### config.mk
export PLATFORM = asap7
export DESIGN_NAME = deparser_flat
export DESIGN_NICKNAME = d
export VERILOG_FILES = /design/src/rtl/deparser_if.sv /design/src/rtl/deparser.sv /design/src/flat_wrapper.sv
export SDC_FILE = /design/constraint.sdc
export NUM_CORES = 1
export LEC_CHECK = 0
export ABC_CLOCK_PERIOD_IN_PS = 3220
export BUFFER_PORTS_ARGS = -buffer_cell BUFx2_ASAP7_75t_R
export CAP_MARGIN = 5
export CORE_MARGIN = 1
export CORE_UTILIZATION = 55
export CORNER = WC
export CTS_BUF_LIST = BUFx8_ASAP7_75t_R
export CTS_CLUSTER_DIAMETER = 8
export DETAILED_ROUTE_END_ITERATION = 8
export HOLD_SLACK_MARGIN = 12.0
export PLACE_DENSITY = 0.81
export RECOVER_POWER = 50
export SYNTH_ARGS = -nofsm -noshare
export SYNTH_HDL_FRONTEND = slang
export SYNTH_SLANG_ARGS = --single-unit
### constraint.sdc
# times in ps, capacitances in fF
create_clock -name clk -period 3220 [get_ports clk]
set_input_delay 161 -clock clk [delete_from_list [all_inputs] [get_ports clk]]
set_output_delay 161 -clock clk [all_outputs]
set_load 1 [all_outputs]
### src/rtl/deparser_if.sv
// Memory write bus of the deparser.
// The deparser drives one single-cycle write per tagged header onto this bus.
// The memory side has no stall, so every asserted write is accepted in that cycle.
//   mem_ce_o    : memory enable
//   mem_we_o    : write enable (never 1 while mem_ce_o is 0)
//   mem_addr_o  : byte address of the write
//   mem_width_o : write width in bytes (1..4)
//   mem_data_o  : right-aligned write data
// Modports: master (deparser side), slave (memory side).
interface deparser_if;
    localparam int ADDR_BUS   = 32;
    localparam int WORD_WIDTH = 32;

    logic                  mem_ce_o;
    logic                  mem_we_o;
    logic [ADDR_BUS-1:0]   mem_addr_o;
    logic [3:0]            mem_width_o;
    logic [WORD_WIDTH-1:0] mem_data_o;

    modport master (
        output mem_ce_o,
        output mem_we_o,
        output mem_addr_o,
        output mem_width_o,
        output mem_data_o
    );

    modport slave (
        input mem_ce_o,
        input mem_we_o,
        input mem_addr_o,
        input mem_width_o,
        input mem_data_o
    );
endinterface

### src/rtl/deparser.sv
// Deparser: writes the next-header tag of each parsed header back into packet memory.
// For each header i the tag is looked up in next_table[i] by the id of the
// following header and written at hdr(i) addr + next_tag_start[i].
// Ports:
//   clk, rst             : clock, asynchronous active-high reset
//   start_i              : level request to deparse one packet, held until ready_o
//   parsed_hdrs_i        : {hdr0 addr, hdr1 addr}; NO_HEADER marks an absent header
//   mod_*                : configuration write port (accepted only while idle)
//   mem                  : memory write bus (deparser_if.master)
//   ready_o              : packet done (sticky until the next accepted start)
//   err_o                : a required tag had no table entry (sticky until next start)
// Entry layout: NEXT_TAG_VAL = entry[31:16], NEXT_HDR_ID = entry[15:0].
module deparser (
    input  logic        clk,
    input  logic        rst,
    input  logic        start_i,
    input  logic [63:0] parsed_hdrs_i,
    input  logic        mod_start_i,
    input  logic [31:0] mod_hdr_id_i,
    input  logic [31:0] mod_hdr_len_i,
    input  logic [31:0] mod_next_tag_start_i,
    input  logic [31:0] mod_next_tag_len_i,
    input  logic [63:0] mod_next_table_i,
    deparser_if.master  mem,
    output logic        ready_o,
    output logic        err_o
);
    localparam int          NUM_HEADERS     = 2;
    localparam int          NEXT_TABLE_SIZE = 2;
    localparam int          WORD_WIDTH      = 32;
    localparam logic [31:0] NO_HEADER       = 32'hFFFF_FFFF;

    typedef enum logic [1:0] {
        ST_FREE = 2'd0,
        ST_TAG0 = 2'd1,
        ST_TAG1 = 2'd2,
        ST_DONE = 2'd3
    } state_t;

    // First matching entry wins; result is {hit, NEXT_TAG_VAL}.
    function automatic logic [16:0] lookup(input logic [31:0] e0, input logic [31:0] e1,
                                           input logic [15:0] id);
        logic [16:0] r;
        r = 17'd0;
        if (e0[15:0] == id) begin
            r = {1'b1, e0[31:16]};
        end else if (e1[15:0] == id) begin
            r = {1'b1, e1[31:16]};
        end else begin
            r = 17'd0;
        end
        return r;
    endfunction

    state_t      state_r, next_state_s;
    logic [31:0] hdr_r       [NUM_HEADERS];
    logic [31:0] tag_start_r [NUM_HEADERS];
    logic [31:0] tag_len_r   [NUM_HEADERS];
    logic [31:0] table_r     [NUM_HEADERS][NEXT_TABLE_SIZE];

    logic                  ce_r, we_r, ready_r, err_r;
    logic [31:0]           addr_r;
    logic [3:0]            width_r;
    logic [WORD_WIDTH-1:0] data_r;

    logic        start_accept_s, cfg_write_s;
    logic        idx_s, in_tag_s, last_s, wr_req_s, hit_s;
    logic [15:0] next_id_s, tag_val_s;
    logic [16:0] lookup_s;
    logic [31:0] wr_addr_s;
    logic [3:0]  wr_width_s;

    // The header length belongs to the shared config port but the deparser has no use for it.
    logic unused_hdr_len_s;
    assign unused_hdr_len_s = ^mod_hdr_len_i;

    // Configuration wins over a simultaneous start; ids beyond the header count are ignored.
    assign cfg_write_s    = (state_r == ST_FREE) && mod_start_i && (mod_hdr_id_i[31:1] == 31'd0);
    assign start_accept_s = (state_r == ST_FREE) && start_i && !mod_start_i;

    // Per-header tag decision for the current TAG state.
    always_comb begin
        idx_s      = 1'b0;
        in_tag_s   = 1'b0;
        last_s     = 1'b1;
        next_id_s  = 16'd0;
        lookup_s   = 17'd0;
        hit_s      = 1'b0;
        tag_val_s  = 16'd0;
        wr_req_s   = 1'b0;
        wr_addr_s  = 32'd0;
        wr_width_s = 4'd0;
        if ((state_r == ST_TAG0) || (state_r == ST_TAG1)) begin
            in_tag_s = 1'b1;
            idx_s    = (state_r == ST_TAG1);
        end else begin
            in_tag_s = 1'b0;
        end
        // Only hdr0 can have a successor, and only if hdr1 is present.
        last_s     = idx_s || (hdr_r[1] == NO_HEADER);
        next_id_s  = {15'd0, idx_s} + 16'd1;
        lookup_s   = lookup(table_r[idx_s][0], table_r[idx_s][1], next_id_s);
        hit_s      = lookup_s[16];
        tag_val_s  = lookup_s[15:0];
        wr_req_s   = in_tag_s && !last_s && (hdr_r[idx_s] != NO_HEADER) &&
                     (tag_len_r[idx_s] != 32'd0);
        wr_addr_s  = hdr_r[idx_s] + tag_start_r[idx_s];
        wr_width_s = (tag_len_r[idx_s] > 32'd4) ? 4'd4 : tag_len_r[idx_s][3:0];
    end

    // State register.
    always_ff @(posedge clk or posedge rst) begin
        if (rst) begin
            state_r <= ST_FREE;
        end else begin
            state_r <= next_state_s;
        end
    end

    // Next-state logic.
    always_comb begin
        next_state_s = ST_FREE;
        case (state_r)
            ST_FREE: begin
                if (start_accept_s) begin
                    next_state_s = ST_TAG0;
                end else begin
                    next_state_s = ST_FREE;
                end
            end
            ST_TAG0: next_state_s = ST_TAG1;
            ST_TAG1: next_state_s = ST_DONE;
            ST_DONE: begin
                if (start_i) begin
                    next_state_s = ST_DONE;
                end else begin
                    next_state_s = ST_FREE;
                end
            end
            default: next_state_s = ST_FREE;
        endcase
    end

    // Per-header configuration storage.
    always_ff @(posedge clk or posedge rst) begin
        if (rst) begin
            for (int i = 0; i < NUM_HEADERS; i++) begin
                tag_start_r[i] <= 32'd0;
                tag_len_r[i]   <= 32'd0;
                for (int j = 0; j < NEXT_TABLE_SIZE; j++) begin
                    table_r[i][j] <= 32'd0;
                end
            end
        end else if (cfg_write_s) begin
            tag_start_r[mod_hdr_id_i[0]] <= mod_next_tag_start_i;
            tag_len_r[mod_hdr_id_i[0]]   <= mod_next_tag_len_i;
            table_r[mod_hdr_id_i[0]][0]  <= mod_next_table_i[63:32];
            table_r[mod_hdr_id_i[0]][1]  <= mod_next_table_i[31:0];
        end
    end

    // Latch the parsed header addresses when a packet is accepted.
    always_ff @(posedge clk or posedge rst) begin
        if (rst) begin
            hdr_r[0] <= NO_HEADER;
            hdr_r[1] <= NO_HEADER;
        end else if (start_accept_s) begin
            hdr_r[0] <= parsed_hdrs_i[63:32];
            hdr_r[1] <= parsed_hdrs_i[31:0];
        end
    end

    // Registered memory write, ready and error outputs.
    always_ff @(posedge clk or posedge rst) begin
        if (rst) begin
            ce_r    <= 1'b0;
            we_r    <= 1'b0;
            addr_r  <= 32'd0;
            width_r <= 4'd0;
            data_r  <= {WORD_WIDTH{1'b0}};
            ready_r <= 1'b0;
            err_r   <= 1'b0;
        end else begin
            if (wr_req_s && hit_s) begin
                ce_r    <= 1'b1;
                we_r    <= 1'b1;
                addr_r  <= wr_addr_s;
                width_r <= wr_width_s;
                data_r  <= {16'd0, tag_val_s};
            end else begin
                ce_r    <= 1'b0;
                we_r    <= 1'b0;
                addr_r  <= 32'd0;
                width_r <= 4'd0;
                data_r  <= {WORD_WIDTH{1'b0}};
            end
            if (start_accept_s) begin
                ready_r <= 1'b0;
                err_r   <= 1'b0;
            end else if (state_r == ST_DONE) begin
                ready_r <= 1'b1;
            end else if (wr_req_s && !hit_s) begin
                err_r <= 1'b1;
            end
        end
    end

    assign mem.mem_ce_o    = ce_r;
    assign mem.mem_we_o    = we_r;
    assign mem.mem_addr_o  = addr_r;
    assign mem.mem_width_o = width_r;
    assign mem.mem_data_o  = data_r;
    assign ready_o         = ready_r;
    assign err_o           = err_r;
endmodule

### src/flat_wrapper.sv
// flat-port wrapper written by rule: the top's interface ports become plain ports
module deparser_flat 
  (clk, rst, start_i, parsed_hdrs_i, mod_start_i, mod_hdr_id_i, mod_hdr_len_i, mod_next_tag_start_i, mod_next_tag_len_i, mod_next_table_i, ready_o, err_o, mem_mem_ce_o, mem_mem_we_o, mem_mem_addr_o, mem_mem_width_o, mem_mem_data_o);
  deparser_if mem_i ();
  input  logic clk;
  input  logic rst;
  input  logic start_i;
  input  logic [63:0] parsed_hdrs_i;
  input  logic mod_start_i;
  input  logic [31:0] mod_hdr_id_i;
  input  logic [31:0] mod_hdr_len_i;
  input  logic [31:0] mod_next_tag_start_i;
  input  logic [31:0] mod_next_tag_len_i;
  input  logic [63:0] mod_next_table_i;
  output logic ready_o;
  output logic err_o;
  output wire logic [$bits(mem_i.mem_ce_o)-1:0] mem_mem_ce_o;
  output wire logic [$bits(mem_i.mem_we_o)-1:0] mem_mem_we_o;
  output wire logic [$bits(mem_i.mem_addr_o)-1:0] mem_mem_addr_o;
  output wire logic [$bits(mem_i.mem_width_o)-1:0] mem_mem_width_o;
  output wire logic [$bits(mem_i.mem_data_o)-1:0] mem_mem_data_o;
  assign mem_mem_ce_o = mem_i.mem_ce_o;
  assign mem_mem_we_o = mem_i.mem_we_o;
  assign mem_mem_addr_o = mem_i.mem_addr_o;
  assign mem_mem_width_o = mem_i.mem_width_o;
  assign mem_mem_data_o = mem_i.mem_data_o;
  deparser u_core (.clk(clk), .rst(rst), .start_i(start_i), .parsed_hdrs_i(parsed_hdrs_i), .mod_start_i(mod_start_i), .mod_hdr_id_i(mod_hdr_id_i), .mod_hdr_len_i(mod_hdr_len_i), .mod_next_tag_start_i(mod_next_tag_start_i), .mod_next_tag_len_i(mod_next_tag_len_i), .mod_next_table_i(mod_next_table_i), .mem(mem_i), .ready_o(ready_o), .err_o(err_o));
endmodule
### asap7_excerpts/config.mk
# Excerpt of asap7/config.mk
# The design's config.mk overrides what is set with ?=.
export DONT_USE_CELLS          = *x1p*_ASAP7* *xp*_ASAP7*
export DONT_USE_CELLS          += SDF* ICG*
export IO_PLACER_H             ?= M4
export IO_PLACER_V             ?= M5
export MIN_ROUTING_LAYER       ?= M2
export MIN_CLK_ROUTING_LAYER   ?= M4
export MAX_ROUTING_LAYER       ?= M7
### asap7_excerpts/tech.lef
# Excerpt of asap7/lef/asap7_tech_1x_201209.lef
LAYER M2
  TYPE ROUTING ;
  DIRECTION HORIZONTAL ;
  WIDTH 0.018 ;
  PITCH 0.045 0.036 ;
END M2
LAYER M3
  TYPE ROUTING ;
  DIRECTION VERTICAL ;
  PITCH 0.036 ;
  WIDTH 0.018 ;
END M3
LAYER M4
  TYPE ROUTING ;
  DIRECTION HORIZONTAL ;
  PITCH 0.048 ;
  WIDTH 0.024 ;
END M4
LAYER M5
  TYPE ROUTING ;
  DIRECTION VERTICAL ;
  PITCH 0.048 ;
  WIDTH 0.024 ;
END M5
LAYER M6
  TYPE ROUTING ;
  DIRECTION HORIZONTAL ;
  PITCH 0.064 ;
  WIDTH 0.032 ;
END M6
LAYER M7
  TYPE ROUTING ;
  DIRECTION VERTICAL ;
  PITCH 0.064 ;
  WIDTH 0.032 ;
  TYPE ROUTING ;
  DIRECTION VERTICAL ;
END M7
# Excerpt of asap7/lef/asap7sc7p5t_28_R_1x_220121a.lef
SITE asap7sc7p5t
  CLASS CORE ;
  SIZE 0.054 BY 0.270 ;
END asap7sc7p5t
### asap7_excerpts/setRC.tcl
# Excerpt of asap7/setRC.tcl
# kohm/um and fF/um, for estimates until the routed wires are extracted.
set_layer_rc -layer M2 -resistance 4.62311E-02 -capacitance 1.84542E-01
set_layer_rc -layer M3 -resistance 3.63251E-02 -capacitance 1.53955E-01
set_layer_rc -layer M4 -resistance 2.03083E-02 -capacitance 1.89434E-01
set_layer_rc -layer M5 -resistance 1.93005E-02 -capacitance 1.71593E-01
set_layer_rc -layer M6 -resistance 1.18619E-02 -capacitance 1.76146E-01
set_layer_rc -layer M7 -resistance 1.25311E-02 -capacitance 1.47030E-01
set_wire_rc -signal -resistance 3.23151E-02 -capacitance 1.73323E-01
set_wire_rc -clock -resistance 5.13971E-02 -capacitance 1.44549E-01
### asap7_excerpts/cells.lib
/* Parts of the Liberty data used for synthesis and timing (excerpt, values as in the source). It
   holds, for a selection of cell families, the type with the most total area after synthesis (run
   1). Some cells of the worst setup path after layout (run 1) are included. Delay tables are given
   for some arcs of that path, cut to the rows and columns near its slews and loads. Of an arc's
   conditions, only those that set its delay on the path are kept. The other tables are samples, cut
   to their first index points. All files have the units and conditions of the first. Other cells,
   attributes and tables are omitted. */
/* asap7/lib/NLDM/asap7sc7p5t_AO_RVT_SS_nldm_211120.lib.gz */
library (asap7sc7p5t_AO_RVT_SS_nldm_211120) {
  delay_model : table_lookup;
  capacitive_load_unit (1,ff);
  leakage_power_unit : "1pW";
  time_unit : "1ps";
  voltage_unit : "1V";
  input_threshold_pct_fall : 50;
  input_threshold_pct_rise : 50;
  nom_temperature : 100;
  nom_voltage : 0.63;
  output_threshold_pct_fall : 50;
  output_threshold_pct_rise : 50;
  slew_lower_threshold_pct_fall : 10;
  slew_lower_threshold_pct_rise : 10;
  slew_upper_threshold_pct_fall : 90;
  slew_upper_threshold_pct_rise : 90;
  operating_conditions (PVT_0P63V_100C) {
    process : 1;
    temperature : 100;
    voltage : 0.63;
  }
  lu_table_template (delay_template_7x7_x1) {
    variable_1 : input_net_transition;
    variable_2 : total_output_net_capacitance;
  }
  cell (AOI22x1_ASAP7_75t_R) {
    area : 0.1458;
    pin (Y) {
      direction : output;
      function : "(!A1 * !B1) + (!A1 * !B2) + (!A2 * !B1) + (!A2 * !B2)";
      timing () {
        related_pin : "B2";
        timing_sense : negative_unate;
        timing_type : combinational;
        when : "(!A1 * A2 * B1)";
        cell_rise (delay_template_7x7_x1) {
          index_1 ("20, 40");
          index_2 ("0.72, 1.44, 2.88");
          values ( \
            "21.4683, 26.244, 35.5771", \
            "25.736, 31.018, 40.4859" \
          );
        }
      }
    }
    pin (A1) {
      direction : input;
      capacitance : 0.987656;
      rise_capacitance : 0.987656;
      fall_capacitance : 0.974567;
    }
    pin (A2) {
      direction : input;
      capacitance : 1.12209;
      rise_capacitance : 1.12209;
      fall_capacitance : 1.12164;
    }
    pin (B1) {
      direction : input;
      capacitance : 0.901128;
      rise_capacitance : 0.901128;
      fall_capacitance : 0.89825;
    }
    pin (B2) {
      direction : input;
      capacitance : 1.03835;
      rise_capacitance : 1.02874;
      fall_capacitance : 1.03835;
    }
  }
}
/* asap7/lib/NLDM/asap7sc7p5t_INVBUF_RVT_SS_nldm_220122.lib.gz */
library (asap7sc7p5t_INVBUF_RVT_SS_nldm_211120) {
  lu_table_template (delay_template_7x7_x1) {
    variable_1 : input_net_transition;
    variable_2 : total_output_net_capacitance;
  }
  cell (BUFx5_ASAP7_75t_R) {
    area : 0.11664;
    pin (Y) {
      direction : output;
      function : "A";
      timing () {
        related_pin : "A";
        timing_sense : positive_unate;
        timing_type : combinational;
        cell_rise (delay_template_7x7_x1) {
          index_1 ("20, 40");
          index_2 ("23.04, 46.08, 92.16");
          values ( \
            "62.3633, 92.3516, 151.897", \
            "69.5564, 99.6593, 159.125" \
          );
        }
      }
    }
    pin (A) {
      direction : input;
      capacitance : 0.587514;
      rise_capacitance : 0.58747;
      fall_capacitance : 0.587514;
    }
  }
  cell (INVx3_ASAP7_75t_R) {
    area : 0.0729;
    pin (Y) {
      direction : output;
      function : "!A";
      timing () {
        related_pin : "A";
        timing_sense : negative_unate;
        timing_type : combinational;
        cell_fall (delay_template_7x7_x1) {
          index_1 ("160, 320");
          index_2 ("11.52, 23.04, 46.08");
          values ( \
            "68.9588, 97.2567, 138.824", \
            "94.812, 134.175, 191.672" \
          );
        }
      }
    }
    pin (A) {
      direction : input;
      capacitance : 1.64217;
      rise_capacitance : 1.64217;
      fall_capacitance : 1.6398;
    }
  }
}
/* asap7/lib/NLDM/asap7sc7p5t_OA_RVT_SS_nldm_211120.lib.gz */
library (asap7sc7p5t_OA_RVT_SS_nldm_211120) {
  lu_table_template (delay_template_7x7_x1) {
    variable_1 : input_net_transition;
    variable_2 : total_output_net_capacitance;
  }
  cell (OA211x2_ASAP7_75t_R) {
    area : 0.11664;
    pin (Y) {
      direction : output;
      function : "(A1 * B * C) + (A2 * B * C)";
      timing () {
        related_pin : "B";
        timing_sense : positive_unate;
        timing_type : combinational;
        when : "(A1 * !A2 * C)";
        cell_fall (delay_template_7x7_x1) {
          index_1 ("40, 80");
          index_2 ("11.52, 23.04");
          values ( \
            "97.4909, 126.978", \
            "112.694, 142.186" \
          );
        }
      }
    }
    pin (A1) {
      direction : input;
      capacitance : 0.452518;
      rise_capacitance : 0.450054;
      fall_capacitance : 0.452518;
    }
    pin (A2) {
      direction : input;
      capacitance : 0.481403;
      rise_capacitance : 0.481403;
      fall_capacitance : 0.480953;
    }
    pin (B) {
      direction : input;
      capacitance : 0.364942;
      rise_capacitance : 0.364942;
      fall_capacitance : 0.359935;
    }
    pin (C) {
      direction : input;
      capacitance : 0.375156;
      rise_capacitance : 0.375156;
      fall_capacitance : 0.368269;
    }
  }
  cell (OA21x2_ASAP7_75t_R) {
    area : 0.10206;
    leakage_power () {
      value : 2495.68;
    }
    pin (Y) {
      direction : output;
      function : "(A1 * B) + (A2 * B)";
    }
    pin (A1) {
      direction : input;
      capacitance : 0.513005;
      rise_capacitance : 0.508331;
      fall_capacitance : 0.513005;
    }
    pin (A2) {
      direction : input;
      capacitance : 0.542924;
      rise_capacitance : 0.542924;
      fall_capacitance : 0.542145;
    }
    pin (B) {
      direction : input;
      capacitance : 0.531608;
      rise_capacitance : 0.531608;
      fall_capacitance : 0.525547;
    }
  }
}
/* asap7/lib/NLDM/asap7sc7p5t_SEQ_RVT_SS_nldm_220123.lib */
library (asap7sc7p5t_SEQ_RVT_SS_nldm_220123) {
  power_lut_template (passive_power_template_7x1) {
    variable_1 : input_transition_time;
  }
  cell (DFFASRHQNx1_ASAP7_75t_R) {
    area : 0.37908;
    leakage_power () {
      value : 4004.39;
    }
    pin (QN) {
      direction : output;
      function : "IQN";
    }
    pin (CLK) {
      direction : input;
      capacitance : 0.433982;
      rise_capacitance : 0.433982;
      fall_capacitance : 0.433396;
      internal_power () {
        when : "(!D * !RESETN * !SETN * !QN)";
        rise_power (passive_power_template_7x1) {
          index_1 ("5, 10, 20");
          values ( \
            "0.212268, 0.210696, 0.208206" \
          );
        }
      }
    }
    pin (D) {
      direction : input;
      capacitance : 0.527811;
      rise_capacitance : 0.527811;
      fall_capacitance : 0.521693;
    }
    pin (RESETN) {
      direction : input;
      capacitance : 0.704025;
      rise_capacitance : 0.704025;
      fall_capacitance : 0.701066;
    }
    pin (SETN) {
      direction : input;
      capacitance : 1.02641;
      rise_capacitance : 1.02641;
      fall_capacitance : 1.0259;
    }
    ff (IQN,IQNN) {
      clear : "!SETN";
      clocked_on : "CLK";
      next_state : "!D";
      preset : "!RESETN";
    }
  }
}
/* asap7/lib/NLDM/asap7sc7p5t_SIMPLE_RVT_SS_nldm_211120.lib.gz */
library (asap7sc7p5t_SIMPLE_RVT_SS_nldm_211120) {
  lu_table_template (delay_template_7x7_x1) {
    variable_1 : input_net_transition;
    variable_2 : total_output_net_capacitance;
  }
  cell (NAND2x1_ASAP7_75t_R) {
    area : 0.08748;
    leakage_power () {
      value : 1019.9;
    }
    pin (Y) {
      direction : output;
      function : "(!A) + (!B)";
    }
    pin (A) {
      direction : input;
      capacitance : 0.924899;
      rise_capacitance : 0.924899;
      fall_capacitance : 0.89242;
    }
    pin (B) {
      direction : input;
      capacitance : 0.924444;
      rise_capacitance : 0.924352;
      fall_capacitance : 0.924444;
    }
  }
  cell (OR3x1_ASAP7_75t_R) {
    area : 0.08748;
    pin (Y) {
      direction : output;
      function : "(A) + (B) + (C)";
      timing () {
        related_pin : "C";
        timing_sense : positive_unate;
        timing_type : combinational;
        cell_fall (delay_template_7x7_x1) {
          index_1 ("20, 40, 80");
          index_2 ("2.88, 5.76");
          values ( \
            "60.8392, 76.32", \
            "64.4735, 79.9924", \
            "70.8082, 86.4769" \
          );
        }
      }
    }
    pin (A) {
      direction : input;
      capacitance : 0.549179;
      rise_capacitance : 0.549179;
      fall_capacitance : 0.548439;
    }
    pin (B) {
      direction : input;
      capacitance : 0.510903;
      rise_capacitance : 0.504309;
      fall_capacitance : 0.510903;
    }
    pin (C) {
      direction : input;
      capacitance : 0.511424;
      rise_capacitance : 0.50249;
      fall_capacitance : 0.511424;
    }
  }
}
After elaboration in Yosys (flattened, before gate mapping)
Cells that the tools add are included.
{"block": "op_classes", "n_reduce_logical": 21, "eq_ne": 8, "magnitude_cmp": 4, "add_sub_neg": 2, "n_bitwise": 2, "muxes": 39}
{"operator": "32-bit two-way mux", "n": 12}
{"operator": "128-bit bitwise mux", "n": 2}
{"operator": "64-bit two-way mux", "n": 4}
{"operator": "64-bit bitwise mux", "n": 2}
{"operator": "64-bit demux with 1-bit select", "n": 2}
{"operator": "17-bit two-way mux", "n": 2}
{"operator": "32-bit adder", "n": 1}
{"operator": "32-bit demux with 1-bit select", "n": 1}
{"operator": "16-bit == test", "n": 2}
{"operator": "32-bit == test, second input constant", "n": 1}
{"operator": "32-bit by 3-bit greater-than comparator with 1-bit output, second input constant", "n": 1}
{"operator": "32-bit != test, second input constant", "n": 1}
{"operator": "32-bit nonzero test", "n": 1}
{"operator": "31-bit zero test", "n": 1}
{"operator": "16-bit two-way mux", "n": 1}
{"operator": "1-bit logical AND", "n": 10}
{"operator": "1-bit two-way mux", "n": 9}
{"operator": "4-bit two-way mux", "n": 2}
{"operator": "2-bit case mux with 4 select lines", "n": 1}
{"operator": "2-bit == test, second input constant", "n": 2}
{"operator": "2-bit greater-or-equal comparator, second input constant", "n": 2}
{"operator": "1-bit NOT with 2-bit output", "n": 2}
{"operator": "2-bit nonzero test", "n": 2}
{"operator": "1-bit zero test", "n": 3}
{"operator": "8 further kinds", "n": 9}
{"block": "word_totals", "reg_bits": 377, "wordCells": 93, "input_bits": 260}

Logic depth before layout (Yosys ltp)
Gate-level depths: netlist (run 1).
{"block": "logic_depth", "depth_word": 15, "mapped_depth": 11, "ltp_nobuf": 9}

Least setup slack after synthesis (run 1)
No wires, ideal clock.
{"block": "synth_timing", "kind": "input -> register", "startpoint": "input port mod_hdr_id_i[17]", "endpoint": "register u_core.tag_start_r[35] in the netlist's numbering", "required_ps": 3185.9, "n_path_buf": 3, "t_arrival_ps": 596.9, "cell_stages": 9, "setup_slack_ps": 2589.0, "setup_time_ps": 34.1, "cell_sequence": "OR4x1 OR5x1 OR5x1 OR3x1 BUFx2 BUFx3 BUFx3 NAND2x1 OA21x2"}
{"block": "synth_via", "elab_chain_len": 2}
{"element": "start, declared", "line": "flat_wrapper.sv:10", "source": "input logic [31:0] mod_hdr_id_i;"}
{"element": "31-bit zero test", "line": "deparser.sv:78", "source": "assign cfg_write_s = (state_r == ST_FREE) && mod_start_i && (mod_hdr_id_i[31:1] == 31'd0);"}
{"element": "1-bit logical AND", "line": "deparser.sv:78"}
{"element": "end signal, assigned by index", "line": "deparser.sv:155", "source": "tag_start_r[mod_hdr_id_i[0]] <= mod_next_tag_start_i;"}
{"element": "end, declared", "line": "deparser.sv:57", "source": "logic [31:0] tag_start_r [NUM_HEADERS];"}
No other way between the ends.
A chain may end at the register's enable or synchronous reset.

Final worst setup path (run 1)
{"block": "layout_timing", "startpoint": "register u_core.state_r[1]", "endpoint": "register u_core.addr_r[0] (netlist: u_core.mem.mem_addr_o[0])"}
{"block": "layout_via", "elab_chain_len": 12}
{"element": "start, declared", "line": "deparser.sv:55", "source": "state_t state_r, next_state_s;"}
{"element": "start signal, assigned", "line": "deparser.sv:116", "source": "state_r <= next_state_s;"}
{"element": "branches (longest 11 deep; another with 32-bit adder)"}
{"element": "32-bit two-way mux (*)", "line": "deparser.sv:184", "source": "if (wr_req_s && hit_s) begin"}
{"element": "end signal, assigned", "line": "deparser.sv:187", "source": "addr_r <= wr_addr_s;"}
{"element": "end, declared", "line": "deparser.sv:62", "source": "logic [31:0] addr_r;"}
Mark *: on every way between the ends. The select of a mux whose other input is x is not followed.

Cells and area after synthesis (run 1), for the excerpt's cell types
{"lib_cell": "DFFASRHQNx1", "n": 376, "area_um2": 142.534}
{"lib_cell": "OA21x2", "n": 348, "area_um2": 35.517}
{"lib_cell": "NAND2x1", "n": 308, "area_um2": 26.944}
{"lib_cell": "OA211x2", "n": 61, "area_um2": 7.115}
{"lib_cell": "OR3x1", "n": 29, "area_um2": 2.537}
{"lib_cell": "AOI22x1", "n": 1, "area_um2": 0.146}
{"lib_cell": "INVx3", "n": 1, "area_um2": 0.073}
{"lib_cell": "types not in the excerpt (37)", "n": 872, "area_um2": 85.526}
{"lib_cell": "total", "n": 1996, "area_um2": 300.392}

Worst setup path after layout (run 1), arc by arc
Loads are pin plus wire capacitance. Wire resistance can move a delay away from a plain table lookup.
{"block": "layout_path_start", "kind": "register -> register", "launch_clk_at_ps": 128.4}
{"lib_cell": "DFFASRHQNx1", "pins": "CLK to QN", "edge_in_out": "rise to rise", "wire_delay_in_ps": 0.0, "in_slew_ps": 21.5, "fanout": 1, "load_fF": 0.54, "arc_delay_ps": 79.4}
{"lib_cell": "BUFx2", "pins": "A to Y", "edge_in_out": "rise to rise", "wire_delay_in_ps": 0.0, "in_slew_ps": 26.3, "fanout": 30, "load_fF": 25.27, "arc_delay_ps": 105.0}
{"lib_cell": "INVx3", "pins": "A to Y", "edge_in_out": "rise to fall", "wire_delay_in_ps": 1.0, "in_slew_ps": 198.6, "fanout": 61, "load_fF": 42.88, "arc_delay_ps": 136.5}
{"lib_cell": "AND2x2", "pins": "A to Y", "edge_in_out": "fall to fall", "wire_delay_in_ps": 0.9, "in_slew_ps": 203.3, "fanout": 18, "load_fF": 16.75, "arc_delay_ps": 117.8}
{"lib_cell": "AND5x1", "pins": "E to Y", "edge_in_out": "fall to fall", "wire_delay_in_ps": 1.1, "in_slew_ps": 99.7, "fanout": 1, "load_fF": 1.29, "arc_delay_ps": 67.0}
{"lib_cell": "AOI22x1", "pins": "B2 to Y", "edge_in_out": "fall to rise", "wire_delay_in_ps": 0.1, "in_slew_ps": 21.0, "fanout": 1, "load_fF": 0.77, "arc_delay_ps": 22.0}
{"lib_cell": "BUFx5", "pins": "A to Y", "edge_in_out": "rise to rise", "wire_delay_in_ps": 0.1, "in_slew_ps": 27.8, "fanout": 65, "load_fF": 54.34, "arc_delay_ps": 93.7}
{"lib_cell": "INVx1", "pins": "A to Y", "edge_in_out": "rise to fall", "wire_delay_in_ps": 21.7, "in_slew_ps": 190.3, "fanout": 1, "load_fF": 0.56, "arc_delay_ps": 32.2}
{"lib_cell": "OR3x1", "pins": "C to Y", "edge_in_out": "fall to fall", "wire_delay_in_ps": 0.0, "in_slew_ps": 39.1, "fanout": 3, "load_fF": 3.45, "arc_delay_ps": 66.9}
{"lib_cell": "OA211x2", "pins": "B to Y", "edge_in_out": "fall to fall", "wire_delay_in_ps": 1.2, "in_slew_ps": 47.6, "fanout": 19, "load_fF": 16.76, "arc_delay_ps": 111.0}
{"lib_cell": "BUFx2", "pins": "A to Y", "edge_in_out": "fall to fall", "wire_delay_in_ps": 3.7, "in_slew_ps": 107.1, "fanout": 32, "load_fF": 21.00, "arc_delay_ps": 101.4}
{"lib_cell": "OA211x2", "pins": "C to Y", "edge_in_out": "fall to fall", "wire_delay_in_ps": 1.5, "in_slew_ps": 125.3, "fanout": 1, "load_fF": 0.74, "arc_delay_ps": 94.6}
{"block": "layout_path_end", "t_arrival_ps": 1187.2, "required_ps": 3335.7, "setup_slack_ps": 2148.5}

==> results.md, run 1 <==
* Commonest non-fill, non-tap cells in the layout: 376 x DFFASRHQNx1, 376 x TIEHIx1, 348 x OA21x2
* Die width at 25.4 um
* Status: complete, but fails checks
* GRT overflow at 0
* Share of layout cells above drive strength 1 at 41.1%
* Final Setup Violations at 0
* WL M2 at 2.15 mm
* Unique masters post-synth at 44
* Final worst path period need at 1072 ps
* Post-CTS setup buffers at 0
* Average vias per placed instance at 7.48
* Total Wirelength at 6.66 mm
* Final worst path period share at 33.3%
* Slew Limit Fails at 374
* Cell Area, Synth at 300 um2
* Routed via count at 21000
* Placer Congestion at 0.614
* Kind of critical path: flop to flop
* Layout Nets at 2866
* Count of state elements after synthesis at 376
* Worst slew margin at -86.6%
* Largest net degree at the start of global routing at 93
* Initial Util at 55.5%
* I/O pin count at 332
* CTS sink cnt at 376
* # hold bufs at CTS at 0
* Die Area at 644 um2
* Dpl hpwl at 4.83 mm
* Initial DRC Count at 577
* DRC violations left at 0
* Register area share after synthesis at 47.4%
* M3 Wirelength at 3.32 mm
* Clock transition at path regs at 22 ps
* Setup crit end kind: flop
* Syn avg cell area at 0.150 um2
* Clk buf depth at 3
* Worst-Skew Late Latency at 130 ps
* Unrepaired setup endpoints after global routing: false
* CP max FO at 65
* Crit start category: flop
* Hold Vio Cnt, Final at 0
* TritonCTS buffer count at 48
* CTS H-tree lvls at 2
* Sequential cell area at 143 um2
* Max_cap viols at 0
* Setup TNS at 0 ps
* Synth Warn # at 1
* Post-synth ARST share at 100%
* Diode count at 0
* Row count at 86
* Hold depth at 2
* Violated checks: max-slew violations
* Hold Crit Class: primary input to flop
* Placed Instances at 2728
* Post-route insts no fill at 2808
* Max Used Layer: M6
* Crit path arrival time at 1187 ps
* GRT Overall Usage at 12.4%
* Clock skew at 10.5 ps
* Routed Antenna Nets at 0
* Highest ir drop seen on vdd at 0.000370 V
* Post-cts sizing count at 0
* PD cells at 1080 nW/um2
* Fill cells at 2674
* Highest clock rate at 0.933 GHz
* CTS tree: built
* Multi-input gate area at 143 um2
* Die Y at 25.4 um
* WL/cell at 2.37 um
* Synth Instances at 1996
* Vias in the first global route at 19700
* M4 routed WL at 858 um
* First-pass GRT wire length at 10.3 mm
* CP Data Required Time at 3336 ps
* Leak at 3.77 uW
* Total core area at 542 um2
* Least-Margin Pin Slew at 597 ps
* Clock root cell: BUFx8
* Detailed Routing Iterations Pass 1 at 4
* Ys flop type: DFFASRHQNx1
* Area Overhead vs Synth at 15.3%
* Reg2reg path depth at 11
* I/O Buffers at 282
stage by stage:
stage / hold slack [ps] / setup WS, ps / area, um2 / power [uW] / util (%)
final: 63.5 / 2148 / 346 / 374 / 63.9
after CTS: 59.8 / 2147 / 346 / 373 / 64.0
after global placement: 85.5 / 2166 / 335 / 285 / 61.8
after global routing: 54.9 / 2100 / 346 / 385 / 63.9
after detailed placement: 87.4 / 2151 / 335 / 287 / 61.8
after floorplan: 80.9 / 609 / 317 / 267 / -
cell type report:
class                           count  area share, %
Clock buffer                       54           2.73
Clock inverter                     26          0.644
Inverter                          103           1.31
Multi-Input combinational cell   1381           41.2
Sequential cell                   376           41.2
Tap cell                          172           1.45
Tie cell                          393           4.97
Timing Repair Buffer              303           6.53
metal layers:
layer,vias to the layer above,track usage (%)
M6,0,0
M3,1564,25.4
M1,7625,-
M4,260,3.90
M7,-,0
M5,6,3.96
M2,11500,27.6
worst max-delay path, stage by stage (launching register included):
cell,delay [ps]
DFFASRHQNx1,79
BUFx2,105
INVx3,136
AND2x2,118
AND5x1,67
AOI22x1,22
BUFx5,94
INVx1,32
OR3x1,67
OA211x2,111
BUFx2,101
OA211x2,95
Yosys cell counts, types with 2 or more instances:
master | n | area, um2
OR2x2 | 74 | 6.47
AO211x2 | 2 | 0.467
BUFx2 | 106 | 7.73
NAND3x1 | 5 | 0.802
BUFx6f | 7 | 1.02
AND3x1 | 38 | 3.32
OA22x2 | 23 | 3.35
AND4x1 | 33 | 3.37
AND2x2 | 70 | 6.12
NAND2x1 | 308 | 26.9
AO21x1 | 112 | 9.80
INVx1 | 101 | 4.42
AOI211x1 | 5 | 0.875
MAJx2 | 35 | 4.59
XNOR2x1 | 2 | 0.350
OR4x1 | 22 | 2.25
OAI22x1 | 5 | 0.729
AND5x1 | 16 | 1.87
DFFASRHQNx1 | 376 | 143
OAI21x1 | 7 | 0.816
AND2x4 | 2 | 0.292
AOI221x1 | 2 | 0.408
OA31x2 | 5 | 1.09
XOR2x2 | 44 | 7.06
OR3x1 | 29 | 2.54
BUFx3 | 21 | 1.84
AOI21x1 | 28 | 3.27
AO32x1 | 2 | 0.233
AO221x1 | 3 | 0.437
OR5x1 | 10 | 1.17
OA211x2 | 61 | 7.12
XNOR2x2 | 42 | 6.74
NOR2x1 | 42 | 3.67
OA21x2 | 348 | 35.5
power by group:
| part | internal, uW | switching (uW) |
|---|---|---|
| logic | 86.2 | 73.9 |
| registers | 104 | 19.7 |
| clock network | 46.6 | 39.9 |
| total | 237 | 134 |
sequential cells by signal (all words and copies together) (netlist names):
register                count
u_core.mem.mem_data_o      16
u_core.mem.mem_addr_o      32
u_core.mem.mem_width_o      3
u_core.tag_start_r         64
u_core.tag_len_r           64
u_core.mem.mem_ce_o         1
u_core.ready_o              1
u_core.err_o                1
u_core.state_r              2
u_core.table_r            128
u_core.hdr_r               64
cell families (layout without fill, tap and decap cells):
kind of cell	count (synthesis)	after routing	synth area share, %
AND/OR/NAND/NOR	651	651	19.7
AO/OA/AOI/OAI	607	607	21.6
flip-flops	376	376	47.4
buffers and inverters	237	486	5.04
XOR/XNOR	88	88	4.71
adder cells (fa/ha/maj)	35	35	1.53
other	2	393	0.0291
worst paths after layout:
check,slack [ps],from,to
setup reg to reg,2148,u_core.state_r[1]$_DFF_PP0_,u_core.mem.mem_addr_o[0]$_DFF_PP0_
hold / removal,64,mod_next_table_i[8],u_core.table_r[72]$_DFFE_PP0P_
max in group asynchronous,2152,rst,u_core.hdr_r[48]$_DFFE_PP1P_
min in group asynchronous,197,rst,u_core.tag_len_r[19]$_DFFE_PP0P_
setup / recovery,2148,u_core.state_r[1]$_DFF_PP0_,u_core.mem.mem_addr_o[0]$_DFF_PP0_
hold reg to reg,88,u_core.ready_o$_DFFE_PP0P_,u_core.ready_o$_DFFE_PP0P_
Power figures use the tool's default switching activity.
==> run 2: changes to the inputs <==
--- a/config.mk
+++ b/config.mk
@@ -5,7 +5,8 @@
 export SDC_FILE = /design/constraint.sdc
 export NUM_CORES = 1
 export LEC_CHECK = 0
-export ABC_CLOCK_PERIOD_IN_PS = 3220
+export ABC_AREA = 1
+export ABC_CLOCK_PERIOD_IN_PS = 910
 export BUFFER_PORTS_ARGS = -buffer_cell BUFx2_ASAP7_75t_R
 export CAP_MARGIN = 5
 export CORE_MARGIN = 1
@@ -15,7 +16,7 @@
 export CTS_CLUSTER_DIAMETER = 8
 export DETAILED_ROUTE_END_ITERATION = 8
 export HOLD_SLACK_MARGIN = 12.0
-export PLACE_DENSITY = 0.81
+export PLACE_DENSITY = 0.84
 export RECOVER_POWER = 50
 export SYNTH_ARGS = -nofsm -noshare
 export SYNTH_HDL_FRONTEND = slang
==> constraint.sdc (replaced) <==
# times in ps, capacitances in fF
create_clock -name clk -period 910 [get_ports clk]
set_input_delay 45.5 -clock clk [delete_from_list [all_inputs] [get_ports clk]]
set_output_delay 45.5 -clock clk [all_outputs]
set_load 1 [all_outputs]
==> run 2 against run 1 <==
  * The run still ends with max-slew violations unresolved
  * Synthesized cell count rose by 24%
  * Worst setup slack got worse by 2100 ps
  * Design area rose by 30%
  * Largest cell class unchanged
==> results.md, run 2 <==
* Leading cell types by count after synthesis: 395 x NAND2x1, 393 x AO21x1, 376 x DFFASRHQNx1, 276 x NAND3x1, 221 x OAI21x1
* Critical Path Sink: u_core.mem.mem_addr_o[18]$_DFF_PP0_
* Most flops, register: u_core.table_r
* Worst slew margin at -75.6%
* I/O pin count at 332
* Setup crit end kind: flop
* Leak at 4.49 uW
* Post-synth ARST share at 100%
* RR Endpoint: u_core.mem.mem_addr_o[18]$_DFF_PP0_
* Initial Util at 55.7%
* Clock share of power at 18.8%
* Syn avg cell area at 0.142 um2
* I/O Buffers at 282
* Slowest stage delay, CP at 115 ps
* Crit path arrival time at 914 ps
* Compound-Gate Fraction of Synth Area at 19.6%
* CTS sink cnt at 376
* DRC violations left at 0
* Top cells by area, synth: DFFASRHQNx1 40%, NAND3x1 13%, NAND2x1 9.8%
* Area Overhead vs Synth at 27.1%
* CTS tree: built
* Util after Layout at 70.7%
* Most frequent cell after synthesis: NAND2x1
* Reg2reg path depth at 14
* Final worst path period need at 824 ps
* Die Y at 27.3 um
* PD cells at 3840 nW/um2
* Max_cap viols at 0
* Violated checks: max-slew violations
* Count of state elements after synthesis at 376
* GRT overflow at 0
* Detailed Routing Iterations Pass 1 at 7
* Largest family of logic cells by synthesized area: simple AND/OR/NAND/NOR gates
* Hold Vio Cnt, Final at 0
* Synth Instances at 2482
* Cell Area, Synth at 353 um2
* Unrepaired setup endpoints after global routing: false
* Commonest non-fill, non-tap cells in the layout: 977 x BUFx2, 395 x NAND2x1, 393 x AO21x1
* Post-place instance area at 389 um2
* Clock root cell: BUFx8
* Vias in the first global route at 27200
* First-pass GRT wire length at 14.1 mm
* CP Data Required Time at 1000 ps
* Slowest cell on crit path: DFFASRHQNx1
* Post-synthesis xor/xnor area fraction at 2.63%
* Routed Antenna Nets at 0
* Crit start category: flop
* Worst-Skew Late Latency at 130 ps
* Highest clock rate at 1.21 GHz
* Register area share after synthesis at 40.4%
* Crit-path most repeated cell: OAI21x1
* Max reg flops at 128
* Clock transition at path regs at 22 ps
* Final Setup Violations at 0
* Least-Margin Pin Slew at 562 ps
* Slew Limit Fails at 199
* Initial DRC Count at 745
* Clk buf depth at 3
* CP max FO at 55
* Hold Startpoint: mod_next_tag_start_i[31]
* Row count at 93
* Largest net degree at the start of global routing at 80
* TritonCTS buffer count at 49
* Hold Crit Class: primary input to flop
* Total Wirelength at 9.13 mm
* WL/cell at 2.28 um
* Kind of critical path: flop to flop
* Post-synthesis adder-cell area fraction at 0%
* Unique masters post-synth at 36
* Dpl hpwl at 5.73 mm
* Commonest non-fill, non-tap cell in the layout: BUFx2
* Worst r2r src: u_core.state_r[1]$_DFF_PP0_
* Cell taking the most area after synthesis: DFFASRHQNx1
* Status: complete, but fails checks
* Place WS at 124 ps
* Crit path cell chain: BUFx5, BUFx3, OAI21x1, OAI21x1, NOR2x1, INVx2, OAI21x1, NAND2x1, AOI21x1, INVx1, OAI21x1, AOI21x1, AND2x2, NOR2x1
* Combinational share of power at 57.5%
* Placer Congestion at 0.594
* Die Area at 747 um2
* Worst setup path startpoint: u_core.state_r[1]$_DFF_PP0_
* Post-synth top area share at 40.4%
* Setup ws final at 86.4 ps
* Highest ir drop seen on vdd at 0.00238 V
* Final worst path period share at 90.5%
* Simple-gate share of the synthesized area at 30.8%
* Layout Nets at 4000
* Share of layout cells above drive strength 1 at 32.6%
* Diode count at 0
* Synth Warn # at 1
* CTS H-tree lvls at 2
* Clock skew at 12.3 ps
* Design Area, Final at 449 um2
* Total core area at 635 um2
* Ys flop type: DFFASRHQNx1
* Average vias per placed instance at 7.05
* Die width at 27.3 um
* P_sw at 788 uW
* Post-CTS setup buffers at 0
* Pint at 929 uW
* GRT Overall Usage at 14.6%
* Routed via count at 28200
* Sw Share at 45.8%
* Reg2Reg Setup Slack at 86 ps
* Setup TNS at 0 ps
* Sequential power share at 23.7%
## run 2: through the flow
| step | hold WS (ps) | total power, uW | std cells |
|---|---|---|---|
| floorplan | 56.1 | 1210 | 2873 |
| global placement | 81.8 | 1310 | 3258 |
| detailed placement | 82.1 | 1320 | 3258 |
| CTS | 12.1 | 1700 | 3996 |
| global route | 12.2 | 1780 | 4004 |
| finish | 16.1 | 1720 | 4004 |
## run 2: cells by family (layout without fill, tap and decap cells)
| logic type | after synthesis | in the layout |
|---|---|---|
| xor+xnor | 58 | 58 |
| flops | 376 | 376 |
| simple gates | 981 | 981 |
| compound gates | 691 | 691 |
| buf+inv | 374 | 1272 |
| other cells | 2 | 393 |
## run 2: critical path, delay by kind of cell (launching register included)
family	cells	cell delay (ps)
buffers and inverters	4	285
AO/OA/AOI/OAI	6	231
AND/OR/NAND/NOR	4	117
flip-flops	1	115
## run 2: power by group through the flow
stage / Sequential [uW] / Clock (uW) / Combinational [uW]
final: 407 / 324 / 990
after floorplan: 409 / 0 / 802
after CTS: 405 / 322 / 975
after detailed placement: 411 / 0 / 910
after global placement: 411 / 0 / 899
after global routing: 409 / 338 / 1030
## run 2: cell type report
type / instances / area [um2]
clock buffer: 60 / 10.5
clock inverter: 22 / 1.56
fill: 2599 / 186
inverter: 187 / 8.47
multi-input combinational: 1730 / 187
sequential: 376 / 143
tap: 233 / 6.79
tie: 393 / 17.2
timing repair buffer: 1003 / 74.3
## run 2: per-layer routing
metal / up-vias / global-route usage (%) / routed length, um
M1: 10300 / - / -
M2: 15100 / 30.4 / 2620
M3: 2435 / 33.0 / 4930
M4: 392 / 3.24 / 1120
M5: 2 / 4.50 / 458
M6: 0 / 0 / 0
M7: - / 0 / 0
## run 2: worst min-delay path by stage
stage | endpoint | slack, ps | depth (start not counted)
6_report | u_core.tag_start_r[63]$_DFFE_PP0P_ | 16 | 5
4_1_cts | u_core.tag_start_r[50]$_DFFE_PP0P_ | 12 | 5
3_3_place_gp | u_core.hdr_r[33]$_DFFE_PP1P_ | 82 | 2
3_5_place_dp | u_core.hdr_r[53]$_DFFE_PP1P_ | 82 | 2
2_1_floorplan | u_core.hdr_r[0]$_DFFE_PP1P_ | 56 | 1
5_1_grt | u_core.table_r[97]$_DFFE_PP0P_ | 12 | 5
## run 2: timing repair
item / 4_1_cts / 5_1_grt
hold buffers: 656 / 8
endpoints found under the hold margin: 383 / 10
endpoints found under the setup margin: 0 / 0
